**config.mk**
```make
export PLATFORM = ihp-sg13g2
export DESIGN_NAME = pipelined_addsub
export DESIGN_NICKNAME = d
export VERILOG_FILES = /design/src/rtl/pipelined_addsub_pkg.sv /design/src/rtl/pipelined_addsub_stage.sv /design/src/rtl/pipelined_addsub.sv
export SDC_FILE = /design/constraint.sdc
export NUM_CORES = 1
export LEC_CHECK = 0
export ABC_CLOCK_PERIOD_IN_PS = 2100
export BUFFER_PORTS_ARGS = -buffer_cell sg13g2_buf_4
export CAP_MARGIN = 20
export CORE_MARGIN = 22
export CORE_UTILIZATION = 59
export CTS_CLUSTER_SIZE = 7
export DETAILED_ROUTE_END_ITERATION = 10
export PLACE_DENSITY = 0.78
export SYNTH_ARGS = -nofsm -noshare
export SYNTH_HDL_FRONTEND = slang
export SYNTH_SLANG_ARGS = --single-unit
```
**constraint.sdc**
```tcl
create_clock -name clk -period 2.1 [get_ports clk]
set_input_delay 0.42 -clock clk [delete_from_list [all_inputs] [get_ports clk]]
set_output_delay 0.42 -clock clk [all_outputs]
set_load 0.02 [all_outputs]
```
**src/rtl/pipelined_addsub_pkg.sv**
```systemverilog
// pipelined_addsub_pkg: shared operation type and chunk sizing for the pipelined adder/subtractor
package pipelined_addsub_pkg;
  typedef enum logic {OP_ADD = 1'b0, OP_SUB = 1'b1} op_e;
  function automatic int chunk_w(input int width, input int stages);
    return width / stages;
  endfunction
endpackage

```
**src/rtl/pipelined_addsub_stage.sv**
```systemverilog
// addsub_stage: one carry chunk of the adder plus its valid/ready register slice
module addsub_stage
  import pipelined_addsub_pkg::*;
#(
  parameter int WIDTH  = 32,
  parameter int STAGES = 4,
  parameter int TAG_W  = 4,
  parameter int K      = 0,
  parameter int PW     = 3 * WIDTH + TAG_W + 2
) (
  input  logic          clk,
  input  logic          rst,
  input  logic          in_valid,
  output logic          in_ready,
  input  logic [PW-1:0] in_pl,
  output logic          out_valid,
  input  logic          out_ready,
  output logic [PW-1:0] out_pl
);
  localparam int C = chunk_w(WIDTH, STAGES);
  typedef struct packed {
    logic [TAG_W-1:0] tag;
    op_e              op;
    logic             c;
    logic [WIDTH-1:0] sum;
    logic [WIDTH-1:0] bp;
    logic [WIDTH-1:0] a;
  } pl_t;
  pl_t p, nxt, pl_d, pl_q;
  logic v_d, v_q, co;
  logic [C-1:0] s;
  assign p = pl_t'(in_pl);
  assign {co, s} = {1'b0, p.a[K*C +: C]} + {1'b0, p.bp[K*C +: C]} + {{C{1'b0}}, p.c};
  // an empty slice accepts even when downstream is stalled, collapsing bubbles
  assign in_ready = !v_q || out_ready;
  always_comb begin
    nxt = p;
    nxt.sum[K*C +: C] = s;
    nxt.c = co;
    v_d = in_ready ? in_valid : v_q;
    pl_d = (in_ready && in_valid) ? nxt : pl_q;
  end
  always_ff @(posedge clk) begin
    if (rst) begin
      v_q <= 1'b0;
      pl_q <= '0;
    end else begin
      v_q <= v_d;
      pl_q <= pl_d;
    end
  end
  assign out_valid = v_q;
  assign out_pl = pl_q;
endmodule

```
**src/rtl/pipelined_addsub.sv**
```systemverilog
// pipelined_addsub: carry-chunked pipelined add/sub with valid/ready on both sides.
// Define PIPELINED_ADDSUB_SAT_EN to clamp overflowing results to signed max/min.
module pipelined_addsub
  import pipelined_addsub_pkg::*;
#(
  parameter int WIDTH  = 32,
  parameter int STAGES = 4,
  parameter int TAG_W  = 4
) (
  input  logic             clk,
  input  logic             rst,
  input  logic             in_valid,
  output logic             in_ready,
  input  logic [WIDTH-1:0] in_a,
  input  logic [WIDTH-1:0] in_b,
  input  logic             in_cin,
  input  logic             in_sub,
  input  logic [TAG_W-1:0] in_tag,
  output logic             out_valid,
  input  logic             out_ready,
  output logic [WIDTH-1:0] out_sum,
  output logic             out_cout,
  output logic             out_ovf,
  output logic [TAG_W-1:0] out_tag
);
  typedef struct packed {
    logic [TAG_W-1:0] tag;
    op_e              op;
    logic             c;
    logic [WIDTH-1:0] sum;
    logic [WIDTH-1:0] bp;
    logic [WIDTH-1:0] a;
  } pl_t;
  localparam int PW = $bits(pl_t);
  logic [STAGES:0] v, rdy;
  logic [STAGES:0][PW-1:0] pl;
  pl_t p0, fin;
  logic ovf, unused_fin;
  // subtraction is a + ~b + ~cin, so invert once at entry and reuse the adder chain
  always_comb begin
    p0 = '0;
    p0.a = in_a;
    p0.op = in_sub ? OP_SUB : OP_ADD;
    p0.bp = (p0.op == OP_SUB) ? ~in_b : in_b;
    p0.c = (p0.op == OP_SUB) ? ~in_cin : in_cin;
    p0.tag = in_tag;
  end
  assign v[0] = in_valid;
  assign pl[0] = p0;
  assign rdy[STAGES] = out_ready;
  assign in_ready = rdy[0] && !rst;
  genvar k;
  for (k = 0; k < STAGES; k++) begin : g_st
    addsub_stage #(
      .WIDTH (WIDTH),
      .STAGES(STAGES),
      .TAG_W (TAG_W),
      .K     (k),
      .PW    (PW)
    ) u_stage (
      .clk      (clk),
      .rst      (rst),
      .in_valid (v[k]),
      .in_ready (rdy[k]),
      .in_pl    (pl[k]),
      .out_valid(v[k+1]),
      .out_ready(rdy[k+1]),
      .out_pl   (pl[k+1])
    );
  end
  assign fin = pl_t'(pl[STAGES]);
  assign ovf = (fin.a[WIDTH-1] == fin.bp[WIDTH-1]) && (fin.sum[WIDTH-1] != fin.a[WIDTH-1]);
`ifdef PIPELINED_ADDSUB_SAT_EN
  assign out_sum = ovf ? {fin.a[WIDTH-1], {(WIDTH-1){~fin.a[WIDTH-1]}}} : fin.sum;
`else
  assign out_sum = fin.sum;
`endif
  assign out_valid = v[STAGES];
  assign out_cout = fin.c;
  assign out_ovf = ovf;
  assign out_tag = fin.tag;
  assign unused_fin = ^{fin.a[WIDTH-2:0], fin.bp[WIDTH-2:0], fin.op};
endmodule

```
**Word-level counts from Yosys, hierarchy flattened**

Index checks and enable logic that the tools add are counted.

- Memory bits (read-only): 0
- Memories kept: 0
- Input bits: 74
- Bits in writable memories: 0
- Word-level logic and storage cells: 54
- Latch bits: 0
- Output and inout port bits: 40
- Register bits after elaboration: 360

- Shift operators: 0
- Add/subtract/negate cells: 8
- Multipliers: 0
- Equal/unequal tests: 2
- Reduce and logical (&&, ||, !) cells: 15
- Multiplexer cells: 3
- Order comparisons: 0
- Div/mod/pow operators: 0
- Bitwise gates (word level): 2

Operator list:

| cell | count |
|---|---|
| 8-bit by 8-bit adder with 9-bit output | 4 |
| 9-bit by 1-bit adder with 9-bit output | 4 |
| 32-bit two-way mux | 1 |
| 32-bit NOT | 1 |
| 1-bit logical AND | 6 |
| 1-bit zero test | 5 |
| 1-bit logical OR | 4 |
| 1-bit two-way mux | 2 |
| 1-bit equality test | 1 |
| 1-bit != test | 1 |
| 1-bit NOT | 1 |

**Depth between registers and ports, before layout**

Gate-level depths: netlist of the first run.

- Depth in word-level cells: 6
- Gate-level depth with buffers: 11
- Gate-level depth less buffers: 8

**Hierarchy**

From an unflattened synthesis of the first run, not the netlist that was laid out.

- Cell total of the unflattened synthesis: 2115
- Area total of the unflattened synthesis: 35340.2 um^2

Modules (own cells, without submodules):

| module | times used | area each (um^2) | sequential area each (um^2) | cells each |
|---|---|---|---|---|
| addsub_stage at g_st[0].u_stage ... | 2 | 8451.3 | 5045.8 | 513 |
| addsub_stage at g_st[2].u_stage | 1 | 9169.8 | 5045.8 | 532 |
| addsub_stage at g_st[3].u_stage | 1 | 8560.2 | 5045.8 | 515 |
| pipelined_addsub | 1 | 707.6 | 0.0 | 42 |

**Worst setup path after synthesis of the first run**

OpenSTA, ideal clock, no wires.

- Kind: input to register
- Start point: in in_a[0]
- End point: reg g_st[0].u_stage.pl_q, in the netlist g_st[0].u_stage.out_pl[71]
- Setup slack: 483 ps
- Path buffers: 2
- Arrival: 1496 ps
- Required time: 1979 ps
- Setup time: 121 ps
- Cell stages on the path: 10
- Path through: buf_16 > nor2b_1 > or4_1 > o21ai_1 > buf_4 > nand4_1 > a221oi_1 > xnor2_1 > nand2_2 > a21oi_2

- Longest elaborated chain between the ends: 2

RTL lines:

| element | line | source |
|---|---|---|
| start, declared | pipelined_addsub.sv:14 | `input logic [WIDTH-1:0] in_a,` |
| 8-bit by 8-bit adder with 9-bit output | pipelined_addsub_stage.sv:33 | `assign {co, s} = {1'b0, p.a[K*C +: C]} + {1'b0, p.bp[K*C +: C]} + {{C{1'b0}}, p.c};` |
| 9-bit by 1-bit adder with 9-bit output | pipelined_addsub_stage.sv:33 |  |
| end signal, assigned | pipelined_addsub_stage.sv:49 | `pl_q <= pl_d;` |
| end, declared | pipelined_addsub_stage.sv:29 | `pl_t p, nxt, pl_d, pl_q;` |

Every way passes these cells.
A chain may end at the register's enable or synchronous reset.

**Worst setup path in the final report of the first run**

- Start point: in out_ready
- End point: out in_ready

- Longest elaborated chain between the ends: 5

RTL lines:

| element | line | source |
|---|---|---|
| start, declared | pipelined_addsub.sv:20 | `input logic out_ready,` |
| 1-bit logical OR (4 in a row) | pipelined_addsub_stage.sv:35 | `assign in_ready = !v_q \|\| out_ready;` |
| 1-bit logical AND | pipelined_addsub.sv:51 | `assign in_ready = rdy[0] && !rst;` |
| end, declared | pipelined_addsub.sv:13 | `output logic in_ready,` |

Every way passes these cells.

==> metrics.md, run 1 <==
| Metric | Value |
|---|---|
| Antenna cells | `0` |
| Tapcells inserted | `0` |
| Worst setup SP type | `primary input` |
| Setup-failing EPs final | `0` |
| Post-synthesis compound-gate area fraction | `0.127` |
| Filler cells | `1439` |
| Num rows | `47` |
| CP dominant cell by count | `buf_4` |
| Cell count after synthesis | `1248` |
| Register-to-Register Path Depth | `9` |
| Post-synthesis simple-gate area fraction | `0.220` |
| Initial antenna violation count | `0` |
| Maximum clock rate | `621 MHz` |
| Area share of the largest cell type after synthesis | `0.518` |
| Reg-to-reg endpoint | `g_st[0].u_stage.out_pl[55]$_SDFFE_PP0P_` |
| CTS HTree Levels | `3` |
| Port buffer count | `113` |
| Via count | `8477` |
| Largest family of logic cells by synthesized area | `simple AND/OR/NAND/NOR gates` |
| Vias in the first global route | `8976` |
| Power Density | `410 nW/um^2` |
| Final clock skew | `0.00487 ns` |
| Worst-Margin Slew | `0.364 ns` |
| Worst Setup EP | `in_ready` |
| Reg-to-reg setup timing slack | `0.53 ns` |
| Setup CP Type | `in2out` |
| Hold slack | `0.291 ns` |
| Top post-synthesis cells by area | `dfrbpq_1 52%, nand2_1 13%, a21oi_1 9.1%, buf_1 4.2%, xnor2_1 3.6%` |
| CTS Root Cell | `buf_8` |
| Critical Path Sink Type | `output pin` |
| Post-synthesis xor/xnor area fraction | `0.0677` |
| Crit path max fanout | `5` |
| Area delta synth->final | `23.6%` |
| Worst path arrival time | `1.19 ns` |
| Die W | `224 um` |
| Drt wl/cell | `21.3 um` |
| Status | `finished clean` |
| Slowest CP cell | `or2_1` |
| Placed cells | `1540` |
| Placed wire-length estimate | `26.5 mm` |
| Reg2reg start | `g_st[3].u_stage.out_valid$_SDFFE_PP0P_` |
| Leak Pwr | `0.666 uW` |
| Clock period minus worst slack | `1.61 ns` |
| Final wirelength | `33.7 mm` |
| Final Instance Count excl. Fillers | `1582` |
| Metal2 WL | `17.4 mm` |
| Grt ovf | `0` |
| Sequential fraction of the synthesis area | `0.518` |
| Yosys warnings | `1` |
| Tot GR Track Use | `0.0898` |
| Vias per std cell | `5.36` |
| Metal4 WL | `659 um` |
| # nets final | `1654` |
| Hold buffer count at CTS | `0` |
| Crit share post-route | `0.767` |
| Postcts setup bufs | `0` |
| Num ports | `114` |
| Initial Utilization | `0.598` |
| Final hold violations | `0` |
| Post-Syn Area per Cell | `15.3 sq um` |
| WP data required | `1.68 ns` |
| Post-CTS sizing | `0` |
| Share of layout cells above drive strength 1 | `0.110` |
| Max transition margin | `0.855` |
| Detail Route Antenna Nets | `0` |
| Clk pin slew, worst setup/hold paths | `0.02 ns` |
| Wire length on Metal3 | `15.6 mm` |
| Mux share of post-synthesis cell area | `0.00190` |
| Largest net degree at the start of global routing | `9` |
| Placer Congestion | `0.533` |
| DRT iter0 DRCs | `254` |
| Crit path largest cell delay | `0.21 ns` |
| Top FF cell, synth | `dfrbpq_1` |
| Register bit total from synthesis | `202` |
| Core area | `31900 sq um` |
| Setup tns final | `0 ns` |
| First-pass GRT wire length | `55.1 mm` |
| RSZ-0062 raised after global routing | `false` |
| Final Cell Area | `23600 sq um` |
| VDD IR-drop max | `20.0 mV` |
| DIE HEIGHT | `224 um` |
| Post-synth top area cell | `dfrbpq_1` |
| Clock latency on the worst-skew pair | `0.28 ns` |
| Drt drc | `0` |
| CTS Sinks | `202` |
| Total die area | `50100 sq um` |
| Max-fanout violation count | `0` |
| Multi-input logic area | `7950 sq um` |
| Pre-antenna DRT Iters | `5` |
| CTS tree | `done` |
| Post-Syn Area | `19100 sq um` |
| Register Area | `9900 sq um` |
| Yosys cell types | `32` |
| Cts bufs inserted | `38` |
| Crit-path cells | `buf_4 -> nand2b_1 -> or2_1 -> nor2_2 -> a21oi_1 -> buf_4` |
| Dpl cell area | `21900 sq um` |
| Final slew viol count | `0` |
| Worst Setup SP | `out_ready` |
| Tightest Hold Check Type | `reg2reg` |
| Bufs on Longest Clock Path | `3` |
| MaxCap Viol Count | `0` |
metal layers:
layer,track usage,up-vias,part of all wire
Metal1,-,4664,-
Metal2,0.218,3678,0.52
Metal3,0.147,133,0.46
Metal4,0.00113,2,0.020
Metal5,0,-,0.00012
kinds of logic (layout without fill, tap and decap cells):
logic type	after synthesis	after routing
and+or+nand+nor	544	544
AOI/OAI and AO/OA	256	256
DFF	202	202
buffers and inverters	154	287
xor gates and xnor gates	89	89
muxes	2	2
other	1	202
through the flow:
step	util	setup slack (ns)	total power, uW
6_report	0.740	0.490	9680
3_5_place_dp	0.688	0.232	6020
3_3_place_gp	0.688	0.285	6010
5_1_grt	0.740	0.375	9930
4_1_cts	0.740	0.492	9710
2_1_floorplan	-	0.483	5830
report_power, final:
| part | switching [uW] | internal (uW) | total [uW] |
|---|---|---|---|
| registers | 61.1 | 5370 | 5430 |
| logic | 325 | 242 | 567 |
| clock network | 1160 | 2520 | 3680 |
| total | 1550 | 8130 | 9680 |
state kept, by name, indices dropped and copies added, names as in the netlist:
register and flops:
g_st.u_stage.out_pl 198, g_st.u_stage.out_valid 4
cell type report:
cell class                      instances  share of cell area
Clock buffer                           41              0.0705
Clock inverter                          1            0.000231
Inverter                               24             0.00554
Multi-Input combinational cell        891               0.337
Sequential cell                       202               0.419
Tie cell                              202              0.0621
Timing Repair Buffer                  221               0.105
critical path, delay by kind of cell:
family,cells,cell delay [ns]
AO/OA/AOI/OAI,1,0.10
AND/OR/NAND/NOR,3,0.50
buffers and inverters,2,0.17
cell usage in the layout (no fill, tap or decap), types with 7 or more instances in the layout:
cell and count:
dfrbpq_1 202, buf_1 94, tiehi 202, a22oi_1 14, xor2_1 42, buf_8 10, buf_2 10, nand4_1 7
xnor2_1 47, o21ai_1 35, inv_1 25, a221oi_1 9, nand2_1 353, a21oi_1 191, nand2b_1 16, buf_4 116
buf_16 32, nor3_1 31, nor2_1 92, nand3_1 13, nor2b_1 9
Yosys cell counts, types with 13 or more instances:
library cell and n:
nor3_1 31, buf_1 111, a22oi_1 14, o21ai_1 35
inv_1 24, nor2_1 92, xnor2_1 47, a21oi_1 191
nand2b_1 16, nand2_1 353, xor2_1 42, nand3_1 13
dfrbpq_1 202
how the worst min path moves through the flow:
| stage | startpoint | endpoint | slack [ns] | cells past startpoint |
|---|---|---|---|---|
| floorplan | g_st[0].u_stage.out_pl[24]$_SDFFE_PP0P_ | g_st[1].u_stage.out_pl[24]$_SDFFE_PP0P_ | 0.27 | 2 |
| global placement | g_st[2].u_stage.out_pl[67]$_SDFFE_PP0P_ | g_st[3].u_stage.out_pl[67]$_SDFFE_PP0P_ | 0.28 | 2 |
| detailed placement | g_st[1].u_stage.out_pl[25]$_SDFFE_PP0P_ | g_st[2].u_stage.out_pl[25]$_SDFFE_PP0P_ | 0.28 | 2 |
| CTS | in_a[15] | g_st[0].u_stage.out_pl[15]$_SDFFE_PP0P_ | 0.28 | 3 |
| global route | in_a[27] | g_st[0].u_stage.out_pl[27]$_SDFFE_PP0P_ | 0.28 | 3 |
| finish | g_st[2].u_stage.out_pl[73]$_SDFFE_PP0P_ | g_st[3].u_stage.out_pl[73]$_SDFFE_PP0P_ | 0.29 | 2 |
(Power assumes the default switching activity.)
==> inputs of run 2 (changes only) <==
ABC_AREA = 1   (was not set)
ABC_CLOCK_PERIOD_IN_PS = 1500   (was 2100)
CORE_UTILIZATION = 58   (was 59)
clock period = 1.5 ns   (was 2.1 ns; I/O delays follow)
==> run 2 against run 1 <==
- critical path type is now reg2reg
- combinational power up 89%
- cell area fell by 2.9%
- sequential power increased by 44%
- routed wire length decreased by 10%
==> metrics.md, run 2 <==
| Metric | Value |
|---|---|
| Register bit total from synthesis | `202 (unchanged)` |
| Cell family with most CP delay | `buffers and inverters` |
| Register Area | `9910 sq um (+0.11%)` |
| Port buffer count | `113 (unchanged)` |
| CTS Root Cell | `buf_8` |
| CTS tree | `done` |
| Worst setup SP type | `register` |
| Final clock skew | `0.00669 ns (+0.00182 ns)` |
| Commonest non-fill, non-tap cells in the layout | `204 x o21ai_1, 202 x a21oi_1, 202 x tiehi` |
| Detail Route Antenna Nets | `0 (unchanged)` |
| Switching power | `2340 uW (+51%)` |
| Cell count after synthesis | `1038 (-17%)` |
| CTS Sinks | `202 (unchanged)` |
| Area delta synth->final | `31.9%` |
| Status | `finished clean` |
| Sequential fraction of the synthesis area | `0.570 (+0.0513)` |
| Tapcells inserted | `0 (unchanged)` |
| Share of layout cells above drive strength 1 | `0.169 (+0.0589)` |
| Placed cells | `1387 (-9.9%)` |
| Power Density | `612 nW/um^2 (+49%)` |
| Initial Utilization | `0.591 (-0.00755)` |
| Final Cell Area | `22900 sq um (-2.9%)` |
| DIE HEIGHT | `217 um (-3.0%)` |
| Crit path buf inv count | `7 (+5)` |
| Dpl cell area | `21000 sq um (-4.4%)` |
| Setup-failing EPs final | `0 (unchanged)` |
| Place WS | `-0.193 ns (-0.425 ns)` |
| Area share of the largest cell type after synthesis | `0.570 (+0.0513)` |
| Crit-path cells | `xnor2_1 -> o21ai_1 -> nand2_1 -> nand2_2 -> nand2_2 -> nand2_2 -> buf_1 -> buf_1 -> buf_1 -> buf_1 -> buf_1 -> buf_1 -> buf_1 -> xnor2_1 -> a21oi_1` |
| DRT iter0 DRCs | `249 (-2.0%)` |
| Tot GR Track Use | `0.0843 (-0.00548)` |
| Crit share post-route | `0.990` |
| Cts bufs inserted | `38 (unchanged)` |
| Largest net degree at the start of global routing | `9 (unchanged)` |
| RSZ-0062 raised after global routing | `true` |
| Final Instance Count excl. Fillers | `1457 (-7.9%)` |
| Placer Congestion | `0.536 (+0.53%)` |
| Worst-Margin Slew | `0.229 ns (-0.135 ns)` |
| Final wirelength | `30.2 mm (-10%)` |
| Num ports | `114 (unchanged)` |
| CTS HTree Levels | `3 (unchanged)` |
| Crit path largest cell delay | `0.19 ns (-0.02 ns)` |
| Initial antenna violation count | `0 (unchanged)` |
| First-pass GRT wire length | `47.8 mm (-13%)` |
| Clock latency on the worst-skew pair | `0.28 ns (about the same)` |
| Top post-synthesis cells by area | `dfrbpq_1 57%, o21ai_1 11%, a21oi_1 11%, xor2_1 5.0%, inv_1 4.1%` |
| Count leader, synth | `o21ai_1` |
| Hold buffer count at CTS | `0 (unchanged)` |
| Grt ovf | `0 (unchanged)` |
| Post-Syn Area per Cell | `16.7 sq um (+9.4%)` |
| Die W | `217 um (-3.0%)` |
| Worst path arrival time | `1.64 ns (+0.45 ns)` |
| Bufs on Longest Clock Path | `3 (unchanged)` |
| Yosys warnings | `1 (unchanged)` |
| VDD IR-drop max | `10.3 mV (-49%)` |
| Antenna cells | `0 (unchanged)` |
| Top post-synthesis cells by count | `204 x o21ai_1, 203 x a21oi_1, 202 x dfrbpq_1, 132 x inv_1, 92 x buf_1` |
| Top FF cell, synth | `dfrbpq_1` |
| Filler cells | `1220 (-15%)` |
| Final core utilization | `0.779 (+0.0393)` |
| Final hold violations | `0 (unchanged)` |
| Multi-input logic area | `5960 sq um (-25%)` |
| Crit path max fanout | `3 (-2)` |
| Commonest non-fill, non-tap cell in the layout | `o21ai_1` |
| Clock period minus worst slack | `1.48 ns` |
| Number of flip-flops in the largest register | `198 (unchanged)` |
| Vias in the first global route | `7702 (-14%)` |
| Comb pwr share | `0.076 (+0.017)` |
| Critical Path Sink Type | `register` |
| Max transition margin | `0.909 (+0.0540)` |
| Via count | `7411 (-13%)` |
| WP data required | `1.65 ns (-0.03 ns)` |
| Clk pwr share | `0.368 (-0.012)` |
| Yosys cell types | `20 (-38%)` |
| Total die area | `47100 sq um (-6.0%)` |
| Post-Syn Area | `17400 sq um (-9.0%)` |
| Pre-antenna DRT Iters | `4 (-1)` |
| Sequential share of power | `0.556 (-0.005)` |
| CP dominant cell by count | `buf_1` |
| Post-synth top area cell | `dfrbpq_1` |
| Slowest CP cell | `dfrbpq_2` |
| Total internal power | `11700 uW (+44%)` |
| Setup CP Type | `reg2reg` |
| Sw Share | `0.167 (+0.00690)` |
| Final WS setup | `0.0154 ns (-0.475 ns)` |
| Vias per std cell | `5.09 (-5.1%)` |
| Core area | `29400 sq um (-7.8%)` |
| Clk pin slew, worst setup/hold paths | `0.02 ns (about the same)` |
| Maximum clock rate | `674 MHz` |
| Tightest Hold Check Type | `in2reg` |
| Max-fanout violation count | `0 (unchanged)` |
| Num rows | `45 (-4.3%)` |
| Placed wire-length estimate | `23.0 mm (-13%)` |
| Final slew viol count | `0 (unchanged)` |
| MaxCap Viol Count | `0 (unchanged)` |
| Drt drc | `0 (unchanged)` |
| Drt wl/cell | `20.7 um (-2.6%)` |
| # nets final | `1529 (-7.6%)` |
| Leak Pwr | `0.580 uW (-13%)` |
[run 2: changes by cell type in the layout (fill, tap and decap cells not counted), moves of 37 or more]
cell     before  now
nand2_1     353   37
o21ai_1      35  204
inv_1        25  133
nor2_1       92    6
buf_1        94  131
nand2_2       2   39
[run 2: layout make-up]
type                       count  area share
tie                          202      0.0640
inverter                     133      0.0318
sequential                   202       0.433
timing repair buffer         280       0.138
clock buffer                  41      0.0727
multi-input combinational    598       0.260
clock inverter                 1    0.000238
[run 2: through the flow]
stage	hold slack [ns]	setup TNS, ns	total power (uW)
global route	0.150	-0.388	14400
global placement	0.277	-0.0381	8830
detailed placement	0.283	-2.25	8870
floorplan	0.264	0	8460
CTS	0.165	0	14000
finish	0.183	0	14000
[run 2: worst paths after layout]
kind,startpoint,endpoint,slack [ns],depth (start not counted)
worst min register to register,g_st[3].u_stage.out_pl[82]$_SDFFE_PP0P_,g_st[3].u_stage.out_pl[82]$_SDFFE_PP0P_,0.29,2
worst max register to register,g_st[1].u_stage.out_pl[16]$_SDFFE_PP0P_,g_st[2].u_stage.out_pl[83]$_SDFFE_PP0P_,0.02,15
worst min-delay path,in_a[25],g_st[0].u_stage.out_pl[25]$_SDFFE_PP0P_,0.18,3
worst max-delay path,g_st[1].u_stage.out_pl[16]$_SDFFE_PP0P_,g_st[2].u_stage.out_pl[83]$_SDFFE_PP0P_,0.02,15
[run 2: logic make-up after synthesis]
family,synth area share
compound gates,0.216
xor+xnor,0.0777
buf+inv,0.0894
flops,0.570
other cells,0.000418
simple gates,0.0468
[run 2: power groups by stage]
stage | combinational, uW | sequential (uW) | clock (uW)
floorplan | 651 | 7810 | 0
global placement | 995 | 7840 | 0
detailed placement | 1030 | 7850 | 0
CTS | 1040 | 7800 | 5200
global route | 1200 | 7820 | 5390
finish | 1070 | 7800 | 5160
[run 2: worst register-to-register path: cells and delay by family, from the launching register on]
kind	cells	stage delay (ns)
flops	1	0.19
compound gates	2	0.22
simple gates	4	0.24
xor+xnor	2	0.24
buf+inv	7	0.45
[run 2: timing repair]
action	CTS	global route
gates resized for setup	5	17
setup buffers	5	24
setup endpoints to repair	9	11
pin swaps	5	14
[run 2: layer usage]
metal / global-route usage / vias up / routed length (um)
Metal3: 0.141 / 71 / 13900
Metal2: 0.203 / 3160 / 15900
Metal1: - / 4178 / -
Metal5: 0 / - / 7
Metal4: 0 / 2 / 367
==> inputs of run 3 (changes only) <==
CORE_UTILIZATION = 41   (was 58)
PLACE_DENSITY = not set   (was 0.78)
==> run 3 against run 2 <==
- register-to-register slack better by 0.03 ns
- clock skew up 0.00088 ns
- core utilization down 23 points
- global-route usage down 2.0 points
- critical path type unchanged
- highest routed layer is now Metal4
==> metrics.md, run 3 (synthesis results as in run 2) <==
| Metric | Value |
|---|---|
| Hold buffer count at CTS | `0 (unchanged)` |
| Leak Pwr | `1.35 uW (+130%)` |
| Tightest Hold Check Type | `in2reg` |
| Vias per std cell | `4.94 (-2.9%)` |
| Grt ovf | `0 (unchanged)` |
| DIE HEIGHT | `250 um (+15%)` |
| Initial Utilization | `0.414 (-0.177)` |
| Number of flip-flops in the largest register | `198 (unchanged)` |
| Switching power | `2290 uW (-1.9%)` |
| # nets final | `1532 (+0.20%)` |
| Placed cells | `1400 (+0.94%)` |
| Final hold violations | `0 (unchanged)` |
| Drt wl/cell | `20.3 um (-1.8%)` |
| Drt drc | `0 (unchanged)` |
| Max transition margin | `0.910 (+0.00139)` |
| Placed wire-length estimate | `23.3 mm (+1.1%)` |
| MaxCap Viol Count | `0 (unchanged)` |
| DRT iter0 DRCs | `227 (-8.8%)` |
| Final slew viol count | `0 (unchanged)` |
| Area delta synth->final | `32.2%` |
| First-pass GRT wire length | `46.9 mm (-1.7%)` |
| Setup CP Type | `reg2reg` |
| Worst path arrival time | `1.62 ns (-0.02 ns)` |
| Place WS | `-0.0910 ns (+0.102 ns)` |
| Max-fanout violation count | `0 (unchanged)` |
| Maximum clock rate | `690 MHz (+2.4%)` |
| Largest net degree at the start of global routing | `9 (unchanged)` |
| Commonest non-fill, non-tap cell in the layout | `o21ai_1` |
| Final clock skew | `0.00757 ns (+0.000881 ns)` |
| Clock period minus worst slack | `1.45 ns (-0.0347 ns)` |
| Power Density | `609 nW/um^2 (-0.54%)` |
| Comb pwr share | `0.075 (about the same)` |
| Tot GR Track Use | `0.0640 (-0.0203)` |
| Core area | `41900 sq um (+43%)` |
| Total internal power | `11700 uW (about the same)` |
| Placer Congestion | `0.511 (-4.6%)` |
| Initial antenna violation count | `0 (unchanged)` |
| Final WS setup | `0.0501 ns (+0.0347 ns)` |
| Final wirelength | `29.7 mm (-1.6%)` |
| Worst-Margin Slew | `0.225 ns (-0.00348 ns)` |
| Crit share post-route | `0.967 (-0.0231)` |
| Clk pin slew, worst setup/hold paths | `0.02 ns (about the same)` |
| Sw Share | `0.164 (-0.00277)` |
| Detail Route Antenna Nets | `0 (unchanged)` |
| RSZ-0062 raised after global routing | `true` |
| CTS Root Cell | `buf_8` |
| Sequential share of power | `0.557 (about the same)` |
| Commonest non-fill, non-tap cells in the layout | `204 x o21ai_1, 202 x a21oi_1, 202 x tiehi` |
| Status | `finished clean` |
| Port buffer count | `113 (unchanged)` |
| Antenna cells | `0 (unchanged)` |
| Setup-failing EPs final | `0 (unchanged)` |
| Final Instance Count excl. Fillers | `1460 (+0.21%)` |
| Cts bufs inserted | `38 (unchanged)` |
| VDD IR-drop max | `11.1 mV (+7.5%)` |
| CTS HTree Levels | `3 (unchanged)` |
| Share of layout cells above drive strength 1 | `0.179 (+0.00993)` |
| Crit path max fanout | `3 (unchanged)` |
| CTS tree | `done` |
| Pre-antenna DRT Iters | `4 (unchanged)` |
| WP data required | `1.67 ns (+0.02 ns)` |
| Total die area | `62400 sq um (+32%)` |
| Tapcells inserted | `0 (unchanged)` |
| Final core utilization | `0.548 (-0.232)` |
| Bufs on Longest Clock Path | `3 (unchanged)` |
| CTS Sinks | `202 (unchanged)` |
| Critical Path Sink Type | `register` |
| Vias in the first global route | `7614 (-1.1%)` |
| Clk pwr share | `0.368 (about the same)` |
| Filler cells | `2265 (+86%)` |
| Num ports | `114 (unchanged)` |
| Num rows | `54 (+20%)` |
| Clock latency on the worst-skew pair | `0.29 ns (about the same)` |
| Die W | `250 um (+15%)` |
| Via count | `7209 (-2.7%)` |
| Worst setup SP type | `register` |
-- run 3: critical path, cell delays in order, from the launching register on --
cell and delay, ns:
dfrbpq_2 0.19, xor2_1 0.13, nand2_1 0.08, o21ai_1 0.08
nand2_1 0.09, o21ai_1 0.07, nand2_1 0.07, o21ai_1 0.07
nand2_2 0.07, nand2_2 0.05, nand2_2 0.05, nand2_2 0.04
nand2_2 0.05, nand2_2 0.04, nand2_2 0.05, nand2_2 0.04
xnor2_1 0.09, a21oi_1 0.06
-- run 3: worst paths after layout --
kind	start	slack [ns]	depth (start not counted)	endpoint
max reg2reg	g_st[2].u_stage.out_pl[24]$_SDFFE_PP0P_	0.05	17	g_st[3].u_stage.out_pl[95]$_SDFFE_PP0P_
max	g_st[2].u_stage.out_pl[24]$_SDFFE_PP0P_	0.05	17	g_st[3].u_stage.out_pl[95]$_SDFFE_PP0P_
min reg2reg	g_st[0].u_stage.out_pl[20]$_SDFFE_PP0P_	0.28	2	g_st[1].u_stage.out_pl[20]$_SDFFE_PP0P_
min	in_a[24]	0.18	3	g_st[0].u_stage.out_pl[24]$_SDFFE_PP0P_
-- run 3: stage by stage --
| stage | setup TNS (ns) | power [uW] | hold WS, ns | cell area [sq um] |
|---|---|---|---|---|
| after floorplan | 0 | 8460 | 0.264 | 18800 |
| after global placement | -0.401 | 8850 | 0.277 | 21100 |
| after detailed placement | -0.800 | 8880 | 0.279 | 21100 |
| after CTS | 0 | 14100 | 0.165 | 22800 |
| after global routing | -0.366 | 14400 | 0.159 | 23000 |
| final | 0 | 14000 | 0.179 | 23000 |
-- run 3: metal layers --
layer,vias up,routed length [um],GRT usage
Metal5,-,0,0
Metal4,0,254,0.000706
Metal3,25,14600,0.116
Metal2,3010,14800,0.141
Metal1,4174,-,-
-- run 3: power groups by stage --
stage / sequential (uW) / combinational, uW / clock, uW
floorplan: 7810 / 651 / 0
global placement: 7840 / 1010 / 0
detailed placement: 7850 / 1030 / 0
CTS: 7800 / 1040 / 5220
global route: 7820 / 1190 / 5420
finish: 7790 / 1050 / 5140
-- run 3: what timing repair did --
action / 4_1_cts / 5_1_grt
pin swaps: 1 / 12
endpoints found under the setup margin: 3 / 25
gates resized for setup: 3 / 19
setup buffers: 1 / 17
-- run 3: layout make-up --
class                   instances  area (sq um)  share of cell area
flip-flops and latches        202          9900               0.431
clock inverters                 1          5.44            0.000237
tie cells                     202          1470              0.0639
repair buffers                283          3220               0.140
multi-input cells             598          5970               0.260
clock buffers                  41          1660              0.0725
inverters                     133           731              0.0318
